==> config.mk <==
export PLATFORM = ihp-sg13g2
export DESIGN_NAME = pulse_interval_monitor
export DESIGN_NICKNAME = d
export VERILOG_FILES = /design/src/rtl/pulse_interval_monitor.sv
export SDC_FILE = /design/constraint.sdc
export NUM_CORES = 1
export LEC_CHECK = 0
export CORE_ASPECT_RATIO = 0.9
export CORE_UTILIZATION = 35
export CTS_BUF_LIST = sg13g2_buf_4
export CTS_CLUSTER_SIZE = 8
export DETAILED_ROUTE_END_ITERATION = 8
export DONT_BUFFER_PORTS = 1
export PLACE_DENSITY = 0.5
export SETUP_SLACK_MARGIN = 0.3
export SYNTH_ARGS = -nofsm -noshare
export SYNTH_HDL_FRONTEND = slang
export SYNTH_SLANG_ARGS = --single-unit
==> constraint.sdc <==
create_clock -name clk -period 2.6 [get_ports clk]
set_input_delay 0.52 -clock clk [delete_from_list [all_inputs] [get_ports clk]]
set_output_delay 0.52 -clock clk [all_outputs]
set_load 0.02 [all_outputs]
==> src/rtl/pulse_interval_monitor.sv <==
`default_nettype none
// ============================================================================
// Module   : pulse_interval_monitor
// Purpose  : Synchronizes a pulse train, detects rising edges and measures
//            the clock-cycle distance between consecutive edges. Each
//            interval is classified against a min/max window (latched at the
//            interval's opening edge) and returned through a single-entry
//            valid/ready output register.
// Revision : 1.0 - initial release
// ----------------------------------------------------------------------------
// Ports
//   clk          in   1      rising-edge clock
//   reset        in   1      synchronous active-high reset
//   pulse_in     in   1      pulse train, may be asynchronous to clk
//   enable       in   1      1 = monitoring active, 0 = forces IDLE
//   min_gap      in   CNT_W  minimum legal edge-to-edge distance
//   max_gap      in   CNT_W  maximum legal distance, 0 = no upper limit
//   meas_valid   out  1      result held on meas_gap/meas_err
//   meas_ready   in   1      consumer accepts the result
//   meas_gap     out  CNT_W  measured distance in cycles (saturated)
//   meas_err     out  2      00 OK, 01 SHORT, 10 LONG
//   pulse_count  out  16     saturating count of edges seen while active
//   overflow     out  1      sticky: a result was dropped
// ============================================================================
module pulse_interval_monitor #(
  parameter int CNT_W       = 16,
  parameter int SYNC_STAGES = 2
) (
  input  logic             clk,
  input  logic             reset,
  input  logic             pulse_in,
  input  logic             enable,
  input  logic [CNT_W-1:0] min_gap,
  input  logic [CNT_W-1:0] max_gap,
  output logic             meas_valid,
  input  logic             meas_ready,
  output logic [CNT_W-1:0] meas_gap,
  output logic [1:0]       meas_err,
  output logic [15:0]      pulse_count,
  output logic             overflow
);

  localparam logic [1:0]       c_ERR_OK    = 2'b00;
  localparam logic [1:0]       c_ERR_SHORT = 2'b01;
  localparam logic [1:0]       c_ERR_LONG  = 2'b10;
  localparam logic [CNT_W-1:0] c_GC_ONE    = {{(CNT_W-1){1'b0}}, 1'b1};
  localparam logic [CNT_W:0]   c_DIST_ONE  = {{CNT_W{1'b0}}, 1'b1};
  localparam logic [15:0]      c_CNT_MAX   = 16'hFFFF;

  typedef enum logic [1:0] {
    ST_IDLE       = 2'd0,
    ST_WAIT_FIRST = 2'd1,
    ST_MEASURE    = 2'd2
  } state_t;

  // Registered state
  logic [SYNC_STAGES-1:0] sync_q,       sync_d;
  logic                   s_d_q,        s_d_d;
  state_t                 state_q,      state_d;
  logic [CNT_W-1:0]       gc_q,         gc_d;
  logic [CNT_W-1:0]       min_sh_q,     min_sh_d;
  logic [CNT_W-1:0]       max_sh_q,     max_sh_d;
  logic [15:0]            pulse_cnt_q,  pulse_cnt_d;
  logic                   overflow_q,   overflow_d;
  logic                   meas_valid_q, meas_valid_d;
  logic [CNT_W-1:0]       meas_gap_q,   meas_gap_d;
  logic [1:0]             meas_err_q,   meas_err_d;

  // Combinational helpers
  logic                   w_rise;
  logic [CNT_W:0]         w_dist;
  logic [CNT_W-1:0]       w_dist_sat;
  logic                   w_max_on;
  logic                   w_timeout;
  logic                   w_short;
  logic                   w_long;
  logic                   w_can_load;
  logic                   w_res_fire;
  logic [1:0]             w_res_err;

  assign w_rise = sync_q[SYNC_STAGES-1] & ~s_d_q;

  // Distance is one more than the counter because the counter is zeroed
  // in the opening edge cycle itself; carried at CNT_W+1 bits so the
  // saturated counter still compares correctly against max_sh + 1.
  assign w_dist     = {1'b0, gc_q} + c_DIST_ONE;
  assign w_dist_sat = w_dist[CNT_W] ? {CNT_W{1'b1}} : w_dist[CNT_W-1:0];
  assign w_max_on   = (max_sh_q != '0);
  assign w_timeout  = w_max_on && (w_dist == ({1'b0, max_sh_q} + c_DIST_ONE));
  assign w_short    = (w_dist < {1'b0, min_sh_q});
  assign w_long     = w_max_on && (w_dist > {1'b0, max_sh_q});

  // Full throughput: a result may load in the same cycle the held one leaves.
  assign w_can_load = ~meas_valid_q | meas_ready;

  always_comb begin
    sync_d       = {sync_q[SYNC_STAGES-2:0], pulse_in};
    s_d_d        = sync_q[SYNC_STAGES-1];
    state_d      = state_q;
    gc_d         = gc_q;
    min_sh_d     = min_sh_q;
    max_sh_d     = max_sh_q;
    pulse_cnt_d  = pulse_cnt_q;
    overflow_d   = overflow_q;
    meas_valid_d = meas_valid_q;
    meas_gap_d   = meas_gap_q;
    meas_err_d   = meas_err_q;
    w_res_fire   = 1'b0;
    w_res_err    = c_ERR_OK;

    // Each interval is judged with the window present at its opening edge.
    if (w_rise) begin
      min_sh_d = min_gap;
      max_sh_d = max_gap;
    end

    // An edge coinciding with enable falling is still counted, since the
    // FSM is not yet in IDLE during that cycle.
    if (w_rise && (state_q != ST_IDLE) && (pulse_cnt_q != c_CNT_MAX)) begin
      pulse_cnt_d = pulse_cnt_q + 16'd1;
    end

    if (!enable) begin
      state_d = ST_IDLE;
      gc_d    = '0;
    end else begin
      case (state_q)
        ST_IDLE: begin
          state_d = ST_WAIT_FIRST;
          gc_d    = '0;
        end
        ST_WAIT_FIRST: begin
          gc_d = '0;
          if (w_rise) begin
            state_d = ST_MEASURE;
          end
        end
        ST_MEASURE: begin
          if (w_rise) begin
            // An edge on the timeout cycle wins and classifies as LONG.
            gc_d       = '0;
            w_res_fire = 1'b1;
            if (w_short) begin
              w_res_err = c_ERR_SHORT;
            end else if (w_long) begin
              w_res_err = c_ERR_LONG;
            end else begin
              w_res_err = c_ERR_OK;
            end
          end else begin
            gc_d = (&gc_q) ? gc_q : (gc_q + c_GC_ONE);
            if (w_timeout) begin
              w_res_fire = 1'b1;
              w_res_err  = c_ERR_LONG;
              state_d    = ST_WAIT_FIRST;
            end
          end
        end
        default: begin
          state_d = ST_IDLE;
          gc_d    = '0;
        end
      endcase
    end

    // Single-entry output register; an occupied, stalled entry drops the
    // new result and flags it.
    if (w_res_fire) begin
      if (w_can_load) begin
        meas_valid_d = 1'b1;
        meas_gap_d   = w_dist_sat;
        meas_err_d   = w_res_err;
      end else begin
        overflow_d = 1'b1;
      end
    end else if (meas_valid_q && meas_ready) begin
      meas_valid_d = 1'b0;
    end
  end

  always_ff @(posedge clk) begin
    if (reset) begin
      sync_q       <= '0;
      s_d_q        <= 1'b0;
      state_q      <= ST_IDLE;
      gc_q         <= '0;
      min_sh_q     <= '0;
      max_sh_q     <= '0;
      pulse_cnt_q  <= '0;
      overflow_q   <= 1'b0;
      meas_valid_q <= 1'b0;
      meas_gap_q   <= '0;
      meas_err_q   <= c_ERR_OK;
    end else begin
      sync_q       <= sync_d;
      s_d_q        <= s_d_d;
      state_q      <= state_d;
      gc_q         <= gc_d;
      min_sh_q     <= min_sh_d;
      max_sh_q     <= max_sh_d;
      pulse_cnt_q  <= pulse_cnt_d;
      overflow_q   <= overflow_d;
      meas_valid_q <= meas_valid_d;
      meas_gap_q   <= meas_gap_d;
      meas_err_q   <= meas_err_d;
    end
  end

  assign meas_valid  = meas_valid_q;
  assign meas_gap    = meas_gap_q;
  assign meas_err    = meas_err_q;
  assign pulse_count = pulse_cnt_q;
  assign overflow    = overflow_q;

endmodule
`default_nettype wire

After elaboration in Yosys (flattened, before gate mapping)

Index checks and enable logic that the tools add are counted.

Word-level logic and storage cells: 66
Memory bits (writable): 0
ROM bits: 0
Memories kept: 0
Output and inout bits: 36
Input bits: 37
Bits in latches: 0
Register bits after elaboration: 89

Multiply operators: 0
Reduce and logical (&&, ||, !) cells: 16
Equality and inequality tests: 8
$add $sub $neg: 4
Multiplexer cells: 18
Shift operators: 0
Magnitude comparators: 2
Div/mod/pow operators: 0
Bitwise logic cells: 7

Operators by type and width:

| cell                    | count |
|---|---|
| $add A16 B1 Y17 const B | 2 |
| $add A16 B1 Y16 const B | 2 |
| $mux W2                 | 9 |
| $eq A17 B17 Y1          | 1 |
| $gt A17 B16 Y1          | 1 |
| $lt A17 B16 Y1          | 1 |
| $mux W16                | 1 |
| $ne A16 B16 Y1 const B  | 1 |
| $reduce_and A16 Y1      | 1 |
| $reduce_bool A16 Y1     | 1 |
| $ne A2 B2 Y1 const B    | 4 |
| $mux W1                 | 7 |
| $pmux W2 S3             | 1 |
| $reduce_and A2 Y1       | 3 |
| $logic_and A1 B1 Y1     | 5 |
| $not A1 Y1              | 5 |
| $reduce_bool A2 Y1      | 2 |
| $reduce_or A4 Y1        | 1 |
| $reduce_and A3 Y1       | 1 |
| $eq A2 B1 Y1 const B    | 1 |
| $eq A2 B2 Y1 const B    | 1 |
| $logic_not A2 Y1        | 1 |
| $reduce_or A2 Y1        | 1 |
| $and A1 B1 Y1           | 1 |
| $or A1 B1 Y1            | 1 |

Longest topological paths before layout

Gate-level depths: netlist (run 1).

Depth after elaboration: 9
Mapped depth: 15
Gate-level depth less buffers: 10

Least setup slack after synthesis (run 1)

Ideal clock, no wire load.

Path kind: register -> register
Start: register gc_q[2]
End: register meas_gap_q[9] (netlist: meas_gap[9])
Buffers on the path: 4
Setup time: 130 ps
Clock period less this slack: 2261 ps
Setup slack: 339 ps
Arrival time: 2131 ps
Cell stages (with the launch flop): 15
Path through: dfrbpq_1 -> buf_8 -> nand4_1 -> buf_2 -> nor4_2 -> xnor2_1 -> xnor2_1 -> xnor2_1 -> nor4_2 -> nand4_1 -> a221oi_1 -> buf_4 -> buf_8 -> and3_1 -> nor3_2

Word-level cells in the longest chain between the ends: 8
Elaborated cells between the ends (all ways): 9
Those cells by class: 1 x add/sub; 1 x eq/ne; 5 x mux; 2 x reduce/logical

Ends and longest elaborated chain:

| what                        | line | RTL |
|---|---|---|
| from (decl)                 | 60   | `logic [CNT_W-1:0] gc_q, gc_d;` |
| from (signal assigned)      | 198  | `gc_q <= gc_d;` |
| $add A16 B1 Y17 *           | 86   | `assign w_dist = {1'b0, gc_q} + c_DIST_ONE;` |
| $eq A17 B17 Y1              | 89   | `assign w_timeout = w_max_on && (w_dist == ({1'b0, max_sh_q} + c_DIST_ONE));` |
| $logic_and A1 B1 Y1         | 89   |  |
| $mux W1                     | 152  | `if (w_timeout) begin` |
| $mux W1                     | 139  | `if (w_rise) begin` |
| $mux W1                     | 127  | `case (state_q)` |
| $mux W1                     | 123  | `if (!enable) begin` |
| $reduce_and A2 Y1 (no line) | -    |  |
| to (signal assigned)        | 204  | `meas_gap_q <= meas_gap_d;` |
| to (decl)                   | 66   | `logic [CNT_W-1:0] meas_gap_q, meas_gap_d;` |

Mark *: on every way between the ends. The rest lies on a longest branch, timed or not.
A chain may end at the register's enable or synchronous reset.

Worst setup path after layout (run 1)

Start: register gc_q[7]
End: register meas_gap_q[3] (netlist: meas_gap[3])

The elaborated chain is that of the path after synthesis.

==> results of run 1 <==
-- layout by cell type, fill, tap and decap left out, drive strengths merged --
cell,synthesis,routed
a22oi,8,8
xnor2,39,39
or2,3,3
or4,5,5
xor2,17,17
a221oi,14,14
mux2,4,4
nor2b,24,24
tiehi,1,89
nor3,38,38
nand4,17,17
and2,15,15
buf,75,130
nand2,108,108
nand3b,4,4
or3,7,7
o21ai,49,49
inv,33,40
a21o,13,13
nor4,18,18
nor2,73,73
a21oi,87,87
nand3,31,31
and4,9,9
nand2b,24,24
dfrbpq,89,89
and3,16,16
-- power groups by stage --
stage / registers, mW / logic (mW) / clock network (mW)
floorplan: 1.90 / 0.127 / 0
detailed placement: 1.91 / 0.145 / 0
global placement: 1.91 / 0.146 / 0
global route: 1.88 / 0.175 / 0.649
CTS: 1.88 / 0.149 / 0.603
finish: 1.88 / 0.154 / 0.574
-- flip-flops by register name, indices dropped and copies added, names as in the netlist --
signal       cells
gc_q            16
max_sh_q        16
meas_gap        16
min_sh_q        16
pulse_count     16
meas_err         2
state_q          2
sync_q           2
meas_valid       1
overflow         1
s_d_q            1
-- layer usage --
| metal | vias up | GRT usage, % | share of wire, % |
|---|---|---|---|
| Metal4 | 0 | 0.0667 | 1.4 |
| Metal3 | 50 | 12.6 | 46 |
| Metal5 | - | 0 | 0 |
| Metal1 | 3070 | - | - |
| Metal2 | 2598 | 17.6 | 52 |
-- stage by stage --
step / utilization [%] / std cells / setup WS, ps / cell area (sq um) / hold slack [ps]
2_1_floorplan: - / 909 / 339 / 12100 / 246
3_3_place_gp: 37.1 / 920 / 213 / 12000 / 250
3_5_place_dp: 37.1 / 920 / 167 / 12000 / 249
4_1_cts: 38.2 / 951 / 301 / 12400 / 256
5_1_grt: 39.0 / 971 / 273 / 12700 / 233
6_report: 39.0 / 971 / 399 / 12700 / 263
-- kinds of logic (layout without fill, tap and decap cells) --
family,count (synthesis),after routing
xor+xnor,56,56
other cells,1,89
flops,89,89
mux,4,4
compound gates,171,171
buf+inv,108,170
simple gates,392,392
-- worst paths after layout --
path         cells after the start          end  slack [ps]  startpoint
max                             15  meas_gap[3]         400     gc_q[7]
min                              1    sync_q[1]         260   sync_q[0]
max reg2reg                     15  meas_gap[3]         400     gc_q[7]
min reg2reg                      1    sync_q[1]         260   sync_q[0]
-- what timing repair did --
item / in CTS / in global routing
hold endpoints to repair: 0 / 0
pin swaps: 6 / 12
resized for setup: 11 / 22
endpoints found under the setup margin: 18 / 18
setup buffers: 7 / 20
-- layout make-up --
type                       instances  area, sq um
clock buffer                      17          247
sequential                        89         4370
fill                            2161        19800
inverter                          33          180
timing repair buffer             113          934
tie                               89          646
clock inverter                     7         38.1
multi-input combinational        623         6250
==> impl_metrics.py, run 1 <==
metrics = {
    "routing": {
        "wl_metal4_um": 355,
        "wirelength_um": 25800,
        "drcViolationCount": 0,
        "wl_metal2_um": 13500,
        "num_vias": 5718,
        "wl_metal3_um": 12000,
        "drtAntennaViolNets": 0,
        "first_pass_iters": 4,
        "wl_per_cell_um": 26.6,
        "via_per_inst": 5.89,
        "dr.first_iter.drc_count": 241,
    },
    "clock_tree": {
        "cts_buffer_depth": 2,
        "clock_latency_ps": 300,
        "cts_buffers": 17,
        "root_buffer": "buf_4",
        "path_clk_slew_ps": 50,
        "numClockSinks": 89,
        "cts_tree": "built",
        "cts_max_level": 4,
        "cts_hold_buffers": 0,
    },
    "die": {
        "coreArea_sq_um": 32400,
        "die_x_um": 226,
        "start_util_pct": 35.5,
        "die_area_sq_um": 46800,
        "io_pins": 73,
        "floorplan.tapcells": 0,
        "die_h_um": 207,
        "rows": 45,
    },
    "worst_setup_path": {
        "critPathRequiredTime_ps": 2780,
        "cpMaxStageDelayCell": "and4_1",
        "cp.arrival_ps": 2390,
        "critPathLaunchType": "flop",
        "cp_max_fo": 8,
        "worstSetupPathType": "reg -> reg",
        "worstPathCellList": "buf_2 > and4_1 > nand3_1 > and2_1 > or4_1 > and4_1 > a221oi_1 > nand4_1 > buf_2 > a221oi_1 > buf_2 > buf_2 > buf_8 > and3_1 > nor3_2",
        "critPathBufInv": 5,
        "endpoint_kind": "flop",
        "crit_family": "simple AND/OR/NAND/NOR gates",
        "crit_top_cell": "buf_2",
        "max_stage_delay_ps": 210,
    },
    "power": {
        "seqPwrFrac_pct": 72.1,
        "peakVddDrop_mv": 4.58,
        "p_clk_share_pct": 22.0,
        "static-leakage-power_nw": 1250,
        "power_density_nw_per_um2": 206,
        "p_comb_share_pct": 5.9,
        "p_sw_share_pct": 16.7,
        "p_sw_mw": 0.436,
        "finalPower_mw": 2.61,
        "p_int_mw": 2.17,
    },
    "logic_synthesis": {
        "synthMuxAreaShare_pct": 0.631,
        "ys_top_cells_by_count": "108 x nand2_1, 89 x dfrbpq_1, 87 x a21oi_1, 72 x nor2_1, 52 x buf_1",
        "synth_top_cell_by_area": "dfrbpq_1",
        "synth_compound_area_share_pct": 14.7,
        "synth.most_common_cell": "nand2_1",
        "ys_seq_area_share_pct": 37.9,
        "synth_xor_area_share_pct": 7.07,
        "syn_inst": 821,
        "syn-cell-area_sq_um": 11500,
        "synth-main-ff-cell": "dfrbpq_1",
        "synth_area_per_cell_sq_um": 14.0,
        "ys_ff_latch": 89,
        "yosys_warnings": 1,
        "synth_comb_area_leader": "simple AND/OR/NAND/NOR gates",
        "synth.top_cell.area_share_pct": 37.9,
        "ys_top_cells_by_area": "dfrbpq_1 38%, a21oi_1 6.9%, nand2_1 6.8%, xnor2_1 4.9%, nor2_1 4.5%",
        "synth.distinct_cells": 33,
        "yosys.area_share.simple_pct": 31.5,
    },
    "final_layout": {
        "n_antenna_cell": 0,
        "area_growth_syn_to_layout_pct": 10.1,
        "final_layout_size_suffix_gt1_share_pct": 7.31,
        "nNetsFinal": 1003,
    },
    "placement": {
        "hpwl_um": 20400,
        "routabilityCongestion": 0.491,
        "io_buffers": 0,
    },
    "global_routing": {
        "grt_max_degree": 71,
        "first_global_vias": 5967,
        "grt_overflow_total": 0,
        "grtUsageTotal_pct": 7.42,
        "grt_pass1_wl_um": 39700,
        "antenna_found_initial": 0,
    },
    "timing": {
        "worst_slew_pin_slew_ps": 378,
        "rsz0062_at_grt": "false",
        "drv_slew": 0,
        "fmax_ghz": 0.454,
        "max-slew-margin-rel_pct": 84.9,
        "setup_viol": 0,
        "fin_crit_sh_pct": 84.7,
        "hold_viol": 0,
        "drv_fanout": 1,
        "fin_setup_tns_ps": 0,
        "timing.clock.skew_ps": 11.2,
        "post-route-min-period_ps": 2200,
    },
    "worst_hold_path": {
        "hold_path.class": "reg -> reg",
    },
    "flow_run": {
        "drv_cap": 0,
    },
    "status": {
        "violations": "fanout limit",
        "status": "finished with violations",
    },
}
(Power assumes the default switching activity.)
==> run 2, diff against run 1 <==
--- a/config.mk
+++ b/config.mk
@@ -5,6 +5,7 @@
 export SDC_FILE = /design/constraint.sdc
 export NUM_CORES = 1
 export LEC_CHECK = 0
+export ABC_AREA = 1
 export CORE_ASPECT_RATIO = 0.9
 export CORE_UTILIZATION = 35
 export CTS_BUF_LIST = sg13g2_buf_4
==> constraint.sdc (replaced) <==
create_clock -name clk -period 2.1 [get_ports clk]
set_input_delay 0.42 -clock clk [delete_from_list [all_inputs] [get_ports clk]]
set_output_delay 0.42 -clock clk [all_outputs]
set_load 0.02 [all_outputs]
==> impl_metrics.py, run 2 <==
metrics = {
    "global_routing": {
        "antenna_found_initial": 0,
        "grt_pass1_wl_um": 32200,
        "grt_overflow_total": 0,
        "first_global_vias": 5032,
        "grt_max_degree": 25,
        "grtUsageTotal_pct": 7.16,
    },
    "die": {
        "die_x_um": 207,
        "die_area_sq_um": 39300,
        "start_util_pct": 35.9,
        "die_h_um": 190,
        "rows": 40,
        "floorplan.tapcells": 0,
        "coreArea_sq_um": 25900,
        "io_pins": 73,
    },
    "final_layout": {
        "area_growth_syn_to_layout_pct": 28.2,
        "instances_no_fill": 953,
        "design_area_sq_um": 11900,
        "layout_commonest_cell": "buf_1",
        "final_core_util_pct": 46.1,
        "fillers": 1622,
        "n_antenna_cell": 0,
        "final_cell_mix": "167 x buf_1, 99 x nand2_1, 89 x tiehi",
        "nNetsFinal": 977,
        "regArea_sq_um": 4370,
        "multi_input_area_sq_um": 4480,
        "final_layout_size_suffix_gt1_share_pct": 17.7,
    },
    "logic_synthesis": {
        "synth_area_per_cell_sq_um": 14.1,
        "synth.most_common_cell": "nand2_1",
        "synth.distinct_cells": 31,
        "ys_top_cells_by_count": "112 x nand2_1, 89 x dfrbpq_1, 88 x nor2_1, 73 x inv_1, 47 x a21oi_1",
        "ys_ff_latch": 89,
        "synth_xor_area_share_pct": 4.05,
        "synth_top_cell_by_area": "dfrbpq_1",
        "ys_top_cells_by_area": "dfrbpq_1 47%, nand2_1 8.7%, nor2_1 6.9%, a21oi_1 4.6%, inv_1 4.3%",
        "syn-cell-area_sq_um": 9310,
        "synth_comb_area_leader": "simple AND/OR/NAND/NOR gates",
        "syn_inst": 662,
        "synthMuxAreaShare_pct": 0,
        "synth_compound_area_share_pct": 10.5,
        "synth.top_cell.area_share_pct": 46.8,
        "yosys.area_share.simple_pct": 30.5,
        "yosys_warnings": 1,
        "ys_seq_area_share_pct": 46.8,
        "synth-main-ff-cell": "dfrbpq_1",
    },
    "flow_run": {
        "drv_cap": 0,
    },
    "placement": {
        "hpwl_um": 16000,
        "dp_cells": 850,
        "placed_cell_area_sq_um": 10700,
        "dp_slack_ps": -181,
        "routabilityCongestion": 0.486,
        "io_buffers": 0,
    },
    "power": {
        "static-leakage-power_nw": 912,
        "p_comb_share_pct": 7.2,
        "power_density_nw_per_um2": 278,
        "p_clk_share_pct": 22.3,
        "seqPwrFrac_pct": 70.5,
        "p_sw_share_pct": 17.6,
        "p_int_mw": 2.73,
        "p_sw_mw": 0.585,
        "finalPower_mw": 3.32,
        "peakVddDrop_mv": 2.84,
    },
    "clock_tree": {
        "path_clk_slew_ps": 50,
        "clock_latency_ps": 310,
        "cts_tree": "built",
        "cts_buffer_depth": 2,
        "cts_buffers": 17,
        "numClockSinks": 89,
        "cts_max_level": 4,
        "root_buffer": "buf_4",
    },
    "worst_setup_path": {
        "crit_path_start": "gc_q[1]",
        "max_stage_delay_ps": 200,
        "r2r_start": "gc_q[1]",
        "critPathRequiredTime_ps": 2300,
        "critPathBufInv": 7,
        "crit_family": "simple AND/OR/NAND/NOR gates",
        "cp.arrival_ps": 2530,
        "cp_max_fo": 8,
        "crit_top_cell": "nand2_2",
        "worstPathCellList": "nand2_2 > nor3_2 > nand4_1 > buf_2 > nor3_2 > nand4_1 > buf_2 > nor3_2 > buf_1 > xnor2_1 > nand2_2 > buf_1 > nor2b_2 > a21oi_2 > nand2_2 > nand2_2 > buf_1 > buf_2 > buf_8 > nand4_1 > nand2_1 > nor2_2",
        "cpMaxStageDelayCell": "dfrbpq_2",
        "reg2reg_setup_slack_ps": -230,
        "worstSetupPathType": "reg -> reg",
        "endpoint_kind": "flop",
        "critPathLaunchType": "flop",
    },
    "timing": {
        "timing.clock.skew_ps": 11.8,
        "hold_viol": 0,
        "post-route-min-period_ps": 2330,
        "fmax_ghz": 0.429,
        "rsz0062_at_grt": "true",
        "worst_slew_pin_slew_ps": 297,
        "drv_slew": 0,
        "fin_crit_sh_pct": 111,
        "max-slew-margin-rel_pct": 88.2,
        "setup_slack_ps": -231,
        "drv_fanout": 1,
        "setup_viol": 22,
    },
    "routing": {
        "wirelength_um": 20800,
        "via_per_inst": 5.13,
        "dr.first_iter.drc_count": 203,
        "drtAntennaViolNets": 0,
        "num_vias": 4886,
        "drcViolationCount": 0,
        "wl_per_cell_um": 21.8,
        "first_pass_iters": 4,
    },
    "worst_hold_path": {
        "hold_start": "reset",
        "hold_path.class": "in -> reg",
    },
    "status": {
        "violations": "fanout limit, setup timing",
        "status": "finished with violations",
    },
}
[run 2: repair_timing]
item,CTS,global route
setup endpoints to repair,51,52
pin swaps,18,33
hold buffers,0,0
setup buffers,52,19
resized for setup,32,72
[run 2: final timing paths]
kind / end / depth (start not counted)
max: meas_gap[7] / 22
min: pulse_count[4] / 1
max reg2reg: meas_gap[7] / 22
min reg2reg: sync_q[1] / 1
[run 2: metrics by stage]
step	hold WS, ps	setup TNS, ps
finish	167	-4520
global route	129	-9570
CTS	160	-2850
detailed placement	253	-3180
global placement	247	-2040
floorplan	246	-1360
[run 2: power by group through the flow]
| stage | Sequential (mW) | Combinational, mW | Clock, mW |
|---|---|---|---|
| floorplan | 2.37 | 0.163 | 0 |
| detailed placement | 2.37 | 0.224 | 0 |
| finish | 2.34 | 0.240 | 0.739 |
| global route | 2.34 | 0.276 | 0.840 |
| global placement | 2.37 | 0.223 | 0 |
| CTS | 2.34 | 0.232 | 0.775 |
[run 2: cells by family (layout without fill, tap and decap cells)]
| family | after synthesis | in the layout |
|---|---|---|
| other | 1 | 89 |
| and+or+nand+nor | 337 | 337 |
| buffers and inverters | 105 | 308 |
| xor gates and xnor gates | 26 | 26 |
| DFF | 89 | 89 |
| AOI/OAI and AO/OA | 104 | 104 |
[run 2: cell type report]
class | instances | share of cell area (%)
clock inverters | 15 | 0.684
tie cells | 89 | 5.41
multi-input cells | 467 | 37.5
flip-flops and latches | 89 | 36.6
inverters | 77 | 3.66
repair buffers | 199 | 14.0
clock buffers | 17 | 2.07
[run 2: per-layer routing]
metal   track usage (%)  routed length, um
Metal5                0                  0
Metal4            0.157                494
Metal3             11.7               8920
Metal2             17.3              11400
==> run 3, diff against run 2 <==
==> constraint.sdc (replaced) <==
create_clock -name clk -period 2.9 [get_ports clk]
set_input_delay 0.58 -clock clk [delete_from_list [all_inputs] [get_ports clk]]
set_output_delay 0.58 -clock clk [all_outputs]
set_load 0.02 [all_outputs]
==> impl_metrics.py, run 3 (synthesis gave the netlist of run 2 again) <==
metrics = {
    "clock_tree": {
        "path_clk_slew_ps": 50,
        "cts_tree": "built",
        "cts_buffers": 17,
        "cts_max_level": 4,
        "clock_latency_ps": 300,
        "cts_buffer_depth": 2,
        "cts_hold_buffers": 0,
        "numClockSinks": 89,
        "root_buffer": "buf_4",
    },
    "timing": {
        "drv_slew": 0,
        "setup_viol": 0,
        "rsz0062_at_grt": "true",
        "post-route-min-period_ps": 2380,
        "fin_crit_sh_pct": 82.2,
        "fmax_ghz": 0.419,
        "max-slew-margin-rel_pct": 85.0,
        "setup_slack_ps": 516,
        "timing.clock.skew_ps": 10.9,
        "worst_slew_pin_slew_ps": 376,
        "hold_viol": 0,
        "timing.hold.ws_ps": 262,
        "drv_fanout": 1,
        "fin_setup_tns_ps": 0,
    },
    "worst_setup_path": {
        "endpoint_kind": "flop",
        "critPathBufInv": 3,
        "critPathLaunchType": "flop",
        "r2r_start": "gc_q[1]",
        "cpMaxStageDelayCell": "nand4_1",
        "max_stage_delay_ps": 220,
        "worstPathCellList": "nand2_2 > nor3_2 > nand4_1 > buf_4 > nor3_2 > nand4_1 > nor3_2 > nand2_1 > nand2_1 > nand3_1 > nand3_1 > nand2_1 > a21oi_2 > nand2_2 > nand2_2 > nand3_1 > inv_4 > buf_8 > nor2_1 > nor2_1",
        "crit_family": "simple AND/OR/NAND/NOR gates",
        "worstSetupPathType": "reg -> reg",
        "cp.arrival_ps": 2560,
        "cp_max_fo": 6,
        "r2r-end": "meas_gap[0]",
        "rr_worst_depth": 20,
        "critPathRequiredTime_ps": 3070,
        "reg2reg_setup_slack_ps": 520,
    },
    "global_routing": {
        "grt_overflow_total": 0,
        "antenna_found_initial": 0,
        "grt_max_degree": 25,
        "grtUsageTotal_pct": 6.62,
        "grt_pass1_wl_um": 29500,
        "first_global_vias": 4516,
    },
    "final_layout": {
        "area_growth_syn_to_layout_pct": 11.9,
        "instances_no_fill": 803,
        "nNetsFinal": 835,
        "fillers": 1699,
        "multi_input_area_sq_um": 4240,
        "regArea_sq_um": 4360,
        "design_area_sq_um": 10400,
        "final_cell_mix": "105 x nand2_1, 89 x tiehi, 88 x dfrbpq_1",
        "n_antenna_cell": 0,
        "final_layout_size_suffix_gt1_share_pct": 10.1,
        "final_core_util_pct": 40.2,
        "layout_commonest_cell": "nand2_1",
    },
    "die": {
        "io_pins": 73,
        "rows": 40,
        "floorplan.tapcells": 0,
        "start_util_pct": 35.9,
        "die_area_sq_um": 39300,
        "coreArea_sq_um": 25900,
        "die_h_um": 190,
        "die_x_um": 207,
    },
    "power": {
        "finalPower_mw": 2.37,
        "power_density_nw_per_um2": 227,
        "static-leakage-power_nw": 989,
        "peakVddDrop_mv": 3.45,
    },
    "routing": {
        "drcViolationCount": 0,
        "via_per_inst": 5.44,
        "first_pass_iters": 4,
        "drtAntennaViolNets": 0,
        "wl_metal2_um": 9960,
        "dr.first_iter.drc_count": 178,
        "wirelength_um": 19000,
        "num_vias": 4370,
        "wl_metal4_um": 409,
        "wl_metal3_um": 8620,
        "wl_per_cell_um": 23.7,
    },
    "placement": {
        "routabilityCongestion": 0.484,
        "io_buffers": 0,
        "hpwl_um": 15300,
        "placed_cell_area_sq_um": 9850,
        "dp_slack_ps": 134,
        "dp_cells": 752,
    },
    "worst_hold_path": {
        "hold_path.class": "reg -> reg",
        "worst_hold_path.endpoint": "sync_q[1]",
        "hold_depth": 1,
        "hold_start": "sync_q[0]",
    },
    "status": {
        "status": "finished with violations",
        "violations": "fanout limit",
    },
    "flow_run": {
        "drv_cap": 0,
    },
}
run 3: power by group:
part           switching [mW]  internal (mW)
combinational           0.102         0.0517
clock                   0.296          0.222
sequential             0.0116           1.68
run 3: cell type report:
type	count	share of cell area, %
timing repair buffer	57	4.42
clock inverter	7	0.366
multi-input combinational	467	40.7
clock buffer	17	2.37
inverter	77	4.13
tie	89	6.20
sequential	89	41.9
run 3: metal layers:
layer	track usage [%]	share of wire [%]	vias up
Metal2	15.5	52	1901
Metal5	0	0	-
Metal3	11.3	45	75
Metal4	0.101	2.2	0
Metal1	-	-	2394
run 3: worst max path at each step:
stage	from	endpoint	depth (start not counted)
after floorplan	gc_q[0]	meas_gap[10]	22
after global placement	gc_q[1]	meas_gap[12]	18
after detailed placement	gc_q[1]	meas_gap[0]	18
after CTS	gc_q[1]	meas_gap[0]	25
after global routing	gc_q[1]	meas_gap[0]	20
final	gc_q[1]	meas_gap[0]	20
run 3: worst register-to-register path: stages, from the launching register on:
cell,delay (ps)
dfrbpq_2,210
nand2_2,60
nor3_2,120
nand4_1,120
buf_4,110
nor3_2,140
nand4_1,220
nor3_2,190
nand2_1,80
nand2_1,90
nand3_1,140
nand3_1,80
nand2_1,80
a21oi_2,80
nand2_2,70
nand2_2,60
nand3_1,140
inv_4,70
buf_8,90
nor2_1,40
nor2_1,70
run 3: timing repair:
item | CTS | global route
resized for setup | 0 | 20
cloned | 0 | 0
setup endpoints to repair | 15 | 19
setup buffers | 5 | 22
pin swaps | 1 | 19
